### src/rtl/rc5_pkg.sv
// Shared RC5 datapath types: word width, rotate-amount width and their typedefs.
package rc5_pkg;

    localparam int unsigned WORD_W  = 16;
    localparam int unsigned SHAMT_W = $clog2(WORD_W);

    typedef logic [WORD_W-1:0]  word_t;
    typedef logic [SHAMT_W-1:0] shamt_t;

endpackage

### src/rtl/rc5_rotl_barrel.sv
// Combinational log2(W)-stage barrel rotator (left; right as well when ROTL_ROTR_EN is defined).
module rc5_rotl_barrel
    import rc5_pkg::*;
#(
    parameter int unsigned W = WORD_W
) (
`ifdef ROTL_ROTR_EN
    input  logic                 dir_i,
`endif
    input  logic [W-1:0]         data_i,
    input  logic [$clog2(W)-1:0] amt_i,
    output logic [W-1:0]         data_o
);

    localparam int unsigned SHAMT_W = $clog2(W);

    logic [SHAMT_W-1:0] amt;
    logic [W-1:0]       stage [SHAMT_W+1];

`ifdef ROTL_ROTR_EN
    // Rotate right by k is rotate left by (W - k) mod W, i.e. the two's complement of k.
    always_comb begin
        amt = amt_i;
        if (dir_i) begin
            amt = ~amt_i + SHAMT_W'(1);
        end
    end
`else
    assign amt = amt_i;
`endif

    assign stage[0] = data_i;

    for (genvar j = 0; j < SHAMT_W; j++) begin : g_stage
        localparam int unsigned S = 2 ** j;
        assign stage[j+1] = amt[j] ? {stage[j][W-1-S:0], stage[j][W-1:W-S]} : stage[j];
    end

    assign data_o = stage[SHAMT_W];

endmodule

### src/rtl/rc5_rotl.sv
// RC5 data-dependent rotate with one registered, valid-tagged output stage.
// Define ROTL_ROTR_EN to add dir_i and rotate-right support.
module rc5_rotl
    import rc5_pkg::*;
#(
    parameter int unsigned W = WORD_W
) (
    input  logic         clk_i,
    input  logic         rst_ni,
    input  logic         valid_i,
`ifdef ROTL_ROTR_EN
    input  logic         dir_i,
`endif
    input  logic [W-1:0] data_i,
    input  logic [W-1:0] n_i,
    output logic         valid_o,
    output logic [W-1:0] data_o
);

    localparam int unsigned SHAMT_W = $clog2(W);

    logic [W-1:0] rot;
    logic [W-1:0] data_d, data_q;
    logic         valid_d, valid_q;

    rc5_rotl_barrel #(
        .W (W)
    ) u_barrel (
`ifdef ROTL_ROTR_EN
        .dir_i  (dir_i),
`endif
        .data_i (data_i),
        .amt_i  (n_i[SHAMT_W-1:0]),
        .data_o (rot)
    );

    // Data register only loads on valid cycles so idle cycles do not toggle data_o.
    always_comb begin
        data_d  = data_q;
        valid_d = valid_i;
        if (valid_i) begin
            data_d = rot;
        end
    end

    always_ff @(posedge clk_i or negedge rst_ni) begin
        if (!rst_ni) begin
            data_q  <= '0;
            valid_q <= 1'b0;
        end else begin
            data_q  <= data_d;
            valid_q <= valid_d;
        end
    end

    assign data_o  = data_q;
    assign valid_o = valid_q;

endmodule

### config.mk
export PLATFORM = ihp-sg13g2
export DESIGN_NAME = rc5_rotl
export DESIGN_NICKNAME = d
export VERILOG_FILES = /design/src/rtl/rc5_pkg.sv /design/src/rtl/rc5_rotl_barrel.sv /design/src/rtl/rc5_rotl.sv
export SDC_FILE = /design/constraint.sdc
export NUM_CORES = 1
export LEC_CHECK = 0
export BUFFER_PORTS_ARGS = -buffer_cell sg13g2_buf_2
export CORE_UTILIZATION = 38
export DETAILED_ROUTE_END_ITERATION = 12
export SLEW_MARGIN = 20
export SYNTH_ARGS = -nofsm -noshare
export SYNTH_HDL_FRONTEND = slang
export SYNTH_HIERARCHICAL = 1
export SYNTH_SLANG_ARGS = --single-unit
export TNS_END_PERCENT = 30
### constraint.sdc
create_clock -name clk_i -period 1.35 [get_ports clk_i]
set_input_delay 0.27 -clock clk_i [delete_from_list [all_inputs] [get_ports clk_i]]
set_output_delay 0.27 -clock clk_i [all_outputs]
set_load 0.02 [all_outputs]
==> summary.md, run 1 <==
| Metric | Value |
|---|---|
| Setup WS post-layout | `214.6 ps` |
| Worst Tran Pin Value | `212.5 ps` |
| Initial antenna violation count | `0` |
| Critical setup path kind | `in -> reg` |
| Cell mode on critical path | `mux4_1` |
| Routed Metal2 length | `2.348 mm` |
| CP startpoint kind | `primary input` |
| Combinational share of power | `29.4%` |
| Hpwl dp | `3.873 mm` |
| CP Max Fanout | `8` |
| Sw Share | `22.16%` |
| Leakage power | `247.8 nW` |
| Max cap viols | `0` |
| Top Layer Used | `Metal3` |
| Worst hold slack | `296.5 ps` |
| Fin crit period | `1135 ps` |
| Design Power | `1.524 mW` |
| Core Area | `6554 um^2` |
| Clk sink count | `17` |
| Final Max Slew Viols | `0` |
| Worst Setup End Kind | `flop` |
| Arrival @ worst endpoint | `1200 ps` |
| GRT Util Overall | `4.587%` |
| DR vias | `898` |
| Synth area leaders | `mux4_1, dfrbpq_1, buf_16` |
| Internal power | `1.186 mW` |
| Type of the worst min-delay path | `in -> async` |
| Post-CTS setup repair buffer count | `0` |
| Max Clk Rate | `880.8 MHz` |
| Most frequent cells in the layout | `buf_2, mux4_1, dfrbpq_1` |
| Gpl congestion | `0.5800` |
| Maximum vdd drop | `0.002045 V` |
| Largest net degree at the start of global routing | `9` |
| Netlist cell types | `9` |
| Worst-path cell chain | `buf_2 -> buf_1 -> mux4_1 -> mux4_1 -> mux2_2` |
| Worst path max stage delay | `230 ps` |
| # fillers | `374` |
| Share of cells above drive strength 1 | `42.52%` |
| Setup Skew | `0 ps` |
| Die ar. | `13960 um^2` |
| Final Non-Filler Cells | `127` |
| PwrDens | `514.6 nW/um^2` |
| Drt pass-1 iters | `4` |
| Max-fanout violation count | `0` |
| Switching pwr | `0.3377 mW` |
| Clk buf depth | `2` |
| RSZ-0062 raised after global routing | `no` |
| Post-synth top area share | `46.41%` |
| Post-Syn Area | `2627 um^2` |
| N_diodes | `0` |
| Die width | `118.2 um` |
| Clk Latency, worst-skew pair | `180 ps` |
| Initial DRC Count | `39` |
| # port buffers | `39` |
| Initial Utilization | `40.09%` |
| Vias per inst | `7.071` |
| TritonCTS Buffers | `5` |
| Slowest cell on crit path | `mux4_1` |
| Seq/Total Area, Yosys | `31.70%` |
| Antenna viol nets, final | `0` |
| Routed wire per std cell | `35.91 um` |
| H-tree levels | `2` |
| Yosys top cell by area | `mux4_1` |
| Mapped Avg Cell Area | `35.03 um^2` |
| Routed wl Metal4 | `0 um` |
| Synthesis warning total | `4` |
| Pre-CTS WS | `15.87 ps` |
| Final hold violations | `0` |
| Fin crit share | `84.10%` |
| # rows | `21` |
| Area grow syn2layout | `12.71%` |
| WL final | `4.561 mm` |
| Resized cells post-CTS | `0` |
| Seq cells post-synth | `17` |
| Drt drc | `0` |
| # nets final | `161` |
| Multi-input logic area | `1520 um^2` |
| Clock power share | `16.7%` |
| Syn Inst Count | `75` |
| Die height | `118.2 um` |
| Global route overflow | `0` |
| Placed Instances | `119` |
| Global-route wire length before repair | `6.962 mm` |
| Sequential cell area | `832.8 um^2` |
| Worst-path clk slew | `40 ps` |
| DR WL Metal3 | `2.213 mm` |
| Relative slew slack | `91.52%` |
| Status | `finished clean` |
| TritonCTS clock tree | `done` |
| Hold Buf Count CTS | `0` |
| Post-route setup TNS | `0 ps` |
| Worst Path Required | `1420 ps` |
| Commonest non-fill, non-tap cell in the layout | `buf_2` |
| Sequential power share | `53.8%` |
| # IOs | `52` |
| Tapcell Cnt | `0` |
| Vias in the first global route | `1043` |
| Syn nets | `110` |
| Root buffer cell | `buf_4` |
| Final setup violation count | `0` |
## layout make-up
cell class / instances / share of cell area [%]
multi-input combinational: 48 / 51.35
timing repair buffer: 54 / 17.52
clock buffer: 5 / 2.451
sequential: 17 / 28.13
clock inverter: 3 / 0.5515
## cell families (layout without fill, tap and decap cells)
family	count (synthesis)	in the layout	share of synthesized area (%)
buffers and inverters	10	62	10.43
flip-flops	17	17	31.70
multiplexers	48	48	57.87
## metrics by stage
step,util (%),area [um^2]
4_1_cts,45.18,2961
6_report,45.18,2961
5_1_grt,45.18,2961
3_5_place_dp,43.83,2872
2_1_floorplan,-,2627
3_3_place_gp,43.83,2872
## routing by layer
layer | track usage, % | up-vias
Metal1 | - | 481
Metal2 | 11.11 | 417
Metal3 | 7.657 | 0
Metal4 | 0 | 0
Metal5 | 0 | -
## cells in the mapped netlist (all sizes together)
cell type,n
buf,10
dfrbpq,17
mux4,32
mux2,16
## power groups by stage
stage	Combinational (mW)	Sequential, mW	Clock [mW]
6_report	0.449	0.820	0.255
5_1_grt	0.481	0.829	0.285
4_1_cts	0.455	0.823	0.264
3_5_place_dp	0.455	0.828	0
3_3_place_gp	0.447	0.825	0
2_1_floorplan	0.270	0.876	0
## final timing paths
kind | endpoint | startpoint | slack (ps) | cells after the start
min in group clk_i | data_o[10] | data_o[10] | 320 | 1
max in group asynchronous | data_o[1] | rst_ni | 770 | 2
max | data_o[13] | n_i[3] | 210 | 5
min | data_o[11] | rst_ni | 300 | 1
max reg2reg | data_o[3] | data_o[3] | 920 | 1
min reg2reg | data_o[10] | data_o[10] | 320 | 1
## registers in the layout, indices dropped and copies added (netlist names)
register / flops
valid_o: 1
data_o: 16
## worst max-delay path: cells and delay by family
kind | cells | cell delay (ps)
multiplexers | 3 | 580
buffers and inverters | 2 | 350
Power figures use the tool's default switching activity.
==> run 2, diff against run 1 <==
==> constraint.sdc (replaced) <==
create_clock -name clk_i -period 1 [get_ports clk_i]
set_input_delay 0.2 -clock clk_i [delete_from_list [all_inputs] [get_ports clk_i]]
set_output_delay 0.2 -clock clk_i [all_outputs]
set_load 0.02 [all_outputs]
==> run 2 against run 1 <==
  * Via count rose by 0.45%
  * Clock skew did not move
  * Count of clock-buffer cells in the layout did not move
  * Power rose by 36%
==> summary.md, run 2 (synthesis results as in run 1) <==
| Metric | Value |
|---|---|
| Initial DRC Count | `90` |
| # nets final | `161` |
| Maximum vdd drop | `0.002128 V` |
| Worst hold slack | `216.1 ps` |
| Post-CTS setup repair buffer count | `0` |
| Clk buf depth | `2` |
| Die height | `118.2 um` |
| Sequential cell area | `832.8 um^2` |
| FF-to-FF End | `data_o[13]` |
| Worst Setup End Kind | `flop` |
| Final Max Slew Viols | `0` |
| Metal3 Use GR | `7.606%` |
| Cell mode on critical path | `mux4_1` |
| Max-fanout violation count | `0` |
| Drt drc | `0` |
| Drt pass-1 iters | `4` |
| Placed Area | `2907 um^2` |
| Worst-path clk slew | `40 ps` |
| Vias in the first global route | `1033` |
| # port buffers | `39` |
| Design Power | `2.070 mW` |
| R2r setup slk | `570 ps` |
| Arrival @ worst endpoint | `1030 ps` |
| Routed Metal2 length | `2.295 mm` |
| Metal4 usage | `0%` |
| Share of cells above drive strength 1 | `47.24%` |
| Final Instance Area | `3012 um^2` |
| R2R depth | `1` |
| # fillers | `371` |
| Initial Utilization | `40.09%` |
| Max cap viols | `0` |
| Switching pwr | `0.4594 mW` |
| Worst r2r src | `data_o[13]` |
| Global routing usage on Metal2 | `11.38%` |
| Internal power | `1.610 mW` |
| Antenna viol nets, final | `0` |
| Max Clk Rate | `1040 MHz` |
| DR vias | `902` |
| Initial antenna violation count | `0` |
| # IOs | `52` |
| Worst path max stage delay | `290 ps` |
| Setup WS post-layout | `38.76 ps` |
| Placed Instances | `119` |
| Largest net degree at the start of global routing | `9` |
| Largest register FFs | `16` |
| WL final | `4.557 mm` |
| Global-route wire length before repair | `7.056 mm` |
| CP Max Fanout | `5` |
| N_diodes | `0` |
| Die width | `118.2 um` |
| Core Area | `6554 um^2` |
| Area grow syn2layout | `14.64%` |
| Routed wl Metal4 | `52 um` |
| Worst Path Required | `1070 ps` |
| Fin crit share | `96.12%` |
| Top Usage Layer GRT | `Metal2` |
| Critical setup path kind | `in -> reg` |
| CP startpoint kind | `primary input` |
| Sw Share | `22.20%` |
| Relative slew slack | `93.32%` |
| TritonCTS clock tree | `done` |
| Pre-CTS WS | `-214.1 ps` |
| Worst-path cell chain | `buf_2 -> buf_8 -> mux4_1 -> mux4_1 -> mux2_2` |
| Global route overflow | `0` |
| Slowest cell on crit path | `mux4_1` |
| Leakage power | `244.8 nW` |
| Clk Latency, worst-skew pair | `180 ps` |
| DR WL Metal3 | `2.209 mm` |
| Type of the worst min-delay path | `in -> async` |
| TritonCTS Buffers | `5` |
| Final Non-Filler Cells | `127` |
| Routed wire per std cell | `35.88 um` |
| Final hold violations | `0` |
| Commonest non-fill, non-tap cell in the layout | `buf_2` |
| Final setup violation count | `0` |
| # rows | `21` |
| Vias per inst | `7.102` |
| Gpl congestion | `0.5799` |
| Setup Skew | `0 ps` |
| H-tree levels | `2` |
| Status | `finished clean` |
| Die ar. | `13960 um^2` |
| RSZ-0062 raised after global routing | `no` |
| Hpwl dp | `3.835 mm` |
| Root buffer cell | `buf_4` |
| Most frequent cells in the layout | `buf_2, mux4_1, dfrbpq_1` |
| GRT Util Overall | `4.631%` |
| Multi-input logic area | `1520 um^2` |
| Fin crit period | `961.2 ps` |
| Clock power share | `16.7%` |
| Worst Tran Pin Value | `167.5 ps` |
| Sequential power share | `53.5%` |
| Tapcell Cnt | `0` |
| Combinational share of power | `29.8%` |
| Clk sink count | `17` |
| PwrDens | `687.2 nW/um^2` |
==> run 2: worst max path at each step <==
stage | from | end | slack [ps] | cells after the start
global placement | n_i[3] | data_o[13] | -200 | 5
floorplan | n_i[1] | data_o[13] | -20 | 5
CTS | n_i[1] | data_o[13] | 50 | 5
global route | n_i[1] | data_o[13] | 20 | 5
detailed placement | n_i[3] | data_o[13] | -210 | 5
finish | n_i[1] | data_o[13] | 40 | 5
==> run 2: repair_timing <==
action                                  in CTS  in global routing
endpoints found under the setup margin       2                  0
gates resized for setup                      3                  0
hold buffers                                 0                  0
==> run 2: through the flow <==
stage	utilization, %	TNS (ps)
2_1_floorplan	-	-21.17
3_3_place_gp	44.35	-2717
3_5_place_dp	44.35	-3015
4_1_cts	45.96	0
5_1_grt	45.96	0
6_report	45.96	0
==> run 2: area by class of cell <==
class	count	share of cell area [%]
Timing Repair Buffer	54	18.92
Clock buffer	5	2.410
Clock inverter	3	0.5422
Multi-Input combinational cell	48	50.48
Sequential cell	17	27.65
==> run 2: worst max-delay path, delay by kind of cell <==
kind     cells  cell delay [ps]
mux          3              650
buf+inv      2              180
==> run 2: routing by layer <==
metal   part of all wire [%]  vias up
Metal2                    50      410
Metal1                     -      482
Metal3                    48       10
Metal4                   1.1        0
Metal5                     0        -
==> run 2: power by group through the flow <==
stage / logic, mW / registers, mW / clock network (mW)
finish: 0.617 / 1.11 / 0.345
detailed placement: 0.623 / 1.12 / 0
global placement: 0.611 / 1.11 / 0
global route: 0.661 / 1.12 / 0.379
floorplan: 0.364 / 1.18 / 0
CTS: 0.625 / 1.11 / 0.355
==> run 3, diff against run 2 <==
--- a/config.mk
+++ b/config.mk
@@ -7,6 +7,7 @@
 export LEC_CHECK = 0
 export BUFFER_PORTS_ARGS = -buffer_cell sg13g2_buf_2
 export CORE_UTILIZATION = 38
+export CTS_BUF_LIST = sg13g2_buf_8
 export DETAILED_ROUTE_END_ITERATION = 12
 export SLEW_MARGIN = 20
 export SYNTH_ARGS = -nofsm -noshare
==> run 3 against run 2 <==
  * Via count rose by 0.89%
  * Core utilization rose by 2.0 points
  * Sequential power barely moved
  * Routed wire length rose by 1.0%
  * Maximum frequency rose by 0.40%
  * Largest power group unchanged
  * Combinational power rose by 3%
  * Clock skew did not move
  * Non-clock buffer count did not move
==> summary.md, run 3 (synthesis results as in run 1) <==
| Metric | Value |
|---|---|
| Status | `finished clean` |
| N_diodes | `0` |
| Share of cells above drive strength 1 | `47.24%` |
| Drt drc | `0` |
| Pre-CTS WS | `-214.1 ps` |
| CP Max Fanout | `4` |
| # rows | `21` |
| Clock power share | `24.3%` |
| Gpl congestion | `0.5799` |
| Maximum vdd drop | `0.002837 V` |
| Die width | `118.2 um` |
| Worst Setup End Kind | `flop` |
| Vias per inst | `7.165` |
| Combinational share of power | `27.5%` |
| Placed Area | `2907 um^2` |
| R2R depth | `1` |
| Post-route setup TNS | `0 ps` |
| Final Max Slew Viols | `0` |
| Final setup violation count | `0` |
| Sequential cell area | `832.8 um^2` |
| GRT Util Overall | `4.638%` |
| Global route overflow | `0` |
| Clk Latency, worst-skew pair | `140 ps` |
| # nets final | `161` |
| Type of the worst min-delay path | `in -> async` |
| Antenna viol nets, final | `0` |
| Initial Utilization | `40.09%` |
| # fillers | `359` |
| Most frequent cells in the layout | `buf_2, mux4_1, dfrbpq_1` |
| RSZ-0062 raised after global routing | `no` |
| Max cap viols | `0` |
| Initial antenna violation count | `0` |
| CP startpoint kind | `primary input` |
| Root buffer cell | `buf_8` |
| Core Area | `6554 um^2` |
| Area grow syn2layout | `19.61%` |
| Die ar. | `13960 um^2` |
| PwrDens | `733.5 nW/um^2` |
| Final hold violations | `0` |
| Largest net degree at the start of global routing | `9` |
| Setup Skew | `0 ps` |
| Final Instance Area | `3143 um^2` |
| Global-route wire length before repair | `7.063 mm` |
| Leakage power | `241.6 nW` |
| Multi-input logic area | `1520 um^2` |
| Post-CTS setup repair buffer count | `0` |
| Die height | `118.2 um` |
| DR vias | `910` |
| Switching pwr | `0.4928 mW` |
| Max Clk Rate | `1044 MHz` |
| Worst hold slack | `262.9 ps` |
| Tapcell Cnt | `0` |
| Critical setup path kind | `in -> reg` |
| Vias in the first global route | `1039` |
| Commonest non-fill, non-tap cell in the layout | `buf_2` |
| Worst r2r src | `data_o[13]` |
| # port buffers | `39` |
| Sequential power share | `48.1%` |
| Max-fanout violation count | `0` |
| Largest register FFs | `16` |
| Setup WS post-layout | `42.59 ps` |
| Arrival @ worst endpoint | `980 ps` |
| # IOs | `52` |
| Fin crit share | `95.74%` |
| R2r setup slk | `570 ps` |
| Drt pass-1 iters | `4` |
| WL final | `4.604 mm` |
| Sw Share | `21.38%` |
| TritonCTS Buffers | `5` |
| Post-layout util | `47.95%` |
| FF-to-FF End | `data_o[13]` |
| Hold Buf Count CTS | `0` |
| Relative slew slack | `93.48%` |
| Hpwl dp | `3.835 mm` |
| Worst-path clk slew | `20 ps` |
| Internal power | `1.812 mW` |
| Clk buf depth | `2` |
| TritonCTS clock tree | `done` |
| Worst Path Required | `1020 ps` |
| H-tree levels | `2` |
| Routed wire per std cell | `36.25 um` |
| Initial DRC Count | `71` |
| Fin crit period | `957.4 ps` |
| Worst Tran Pin Value | `163.5 ps` |
| Clk sink count | `17` |
run 3: cell count changes in the layout (fill, tap and decap cells not counted):
cell    delta
buf_4      -8
buf_2      -1
buf_8      +7
buf_16     +2
run 3: worst max-delay path: stages:
cell and delay, ps:
buf_8 60, buf_1 80, mux4_1 280, mux4_1 220, mux2_2 130
run 3: final cells by class:
type                       instances  area share [%]
timing repair buffer              54           20.84
clock buffer                       5           3.753
sequential                        17           26.50
clock inverter                     3          0.5196
multi-input combinational         48           48.38
run 3: worst max-delay path by stage:
stage,startpoint,to,slack (ps),cells past startpoint
6_report,n_i[1],data_o[15],40,5
3_5_place_dp,n_i[3],data_o[13],-210,5
2_1_floorplan,n_i[1],data_o[13],-20,5
4_1_cts,n_i[1],data_o[13],0.6,5
3_3_place_gp,n_i[3],data_o[13],-200,5
5_1_grt,n_i[1],data_o[13],10,5
run 3: layer usage:
layer	vias to the layer above	share of wire, %	wire length (um)	track usage [%]
Metal2	426	51	2353	11.38
Metal4	0	0.56	26	0
Metal3	6	48	2225	7.631
Metal5	-	0	0	0
Metal1	478	-	-	-
run 3: power groups by stage:
stage	combinational, mW	sequential, mW	clock [mW]
3_3_place_gp	0.611	1.11	0
6_report	0.635	1.11	0.561
5_1_grt	0.680	1.12	0.593
2_1_floorplan	0.364	1.18	0
4_1_cts	0.625	1.11	0.568
3_5_place_dp	0.623	1.12	0
run 3: repair_timing:
item,4_1_cts,5_1_grt
setup endpoints to repair,16,9
resized for setup,3,7
pin swaps,0,0
run 3: per-stage QoR:
| stage | std cells | power (mW) |
|---|---|---|
| after detailed placement | 119 | 1.741 |
| after global placement | 119 | 1.725 |
| after floorplan | 75 | 1.548 |
| after CTS | 127 | 2.307 |
| final | 127 | 2.305 |
| after global routing | 127 | 2.396 |
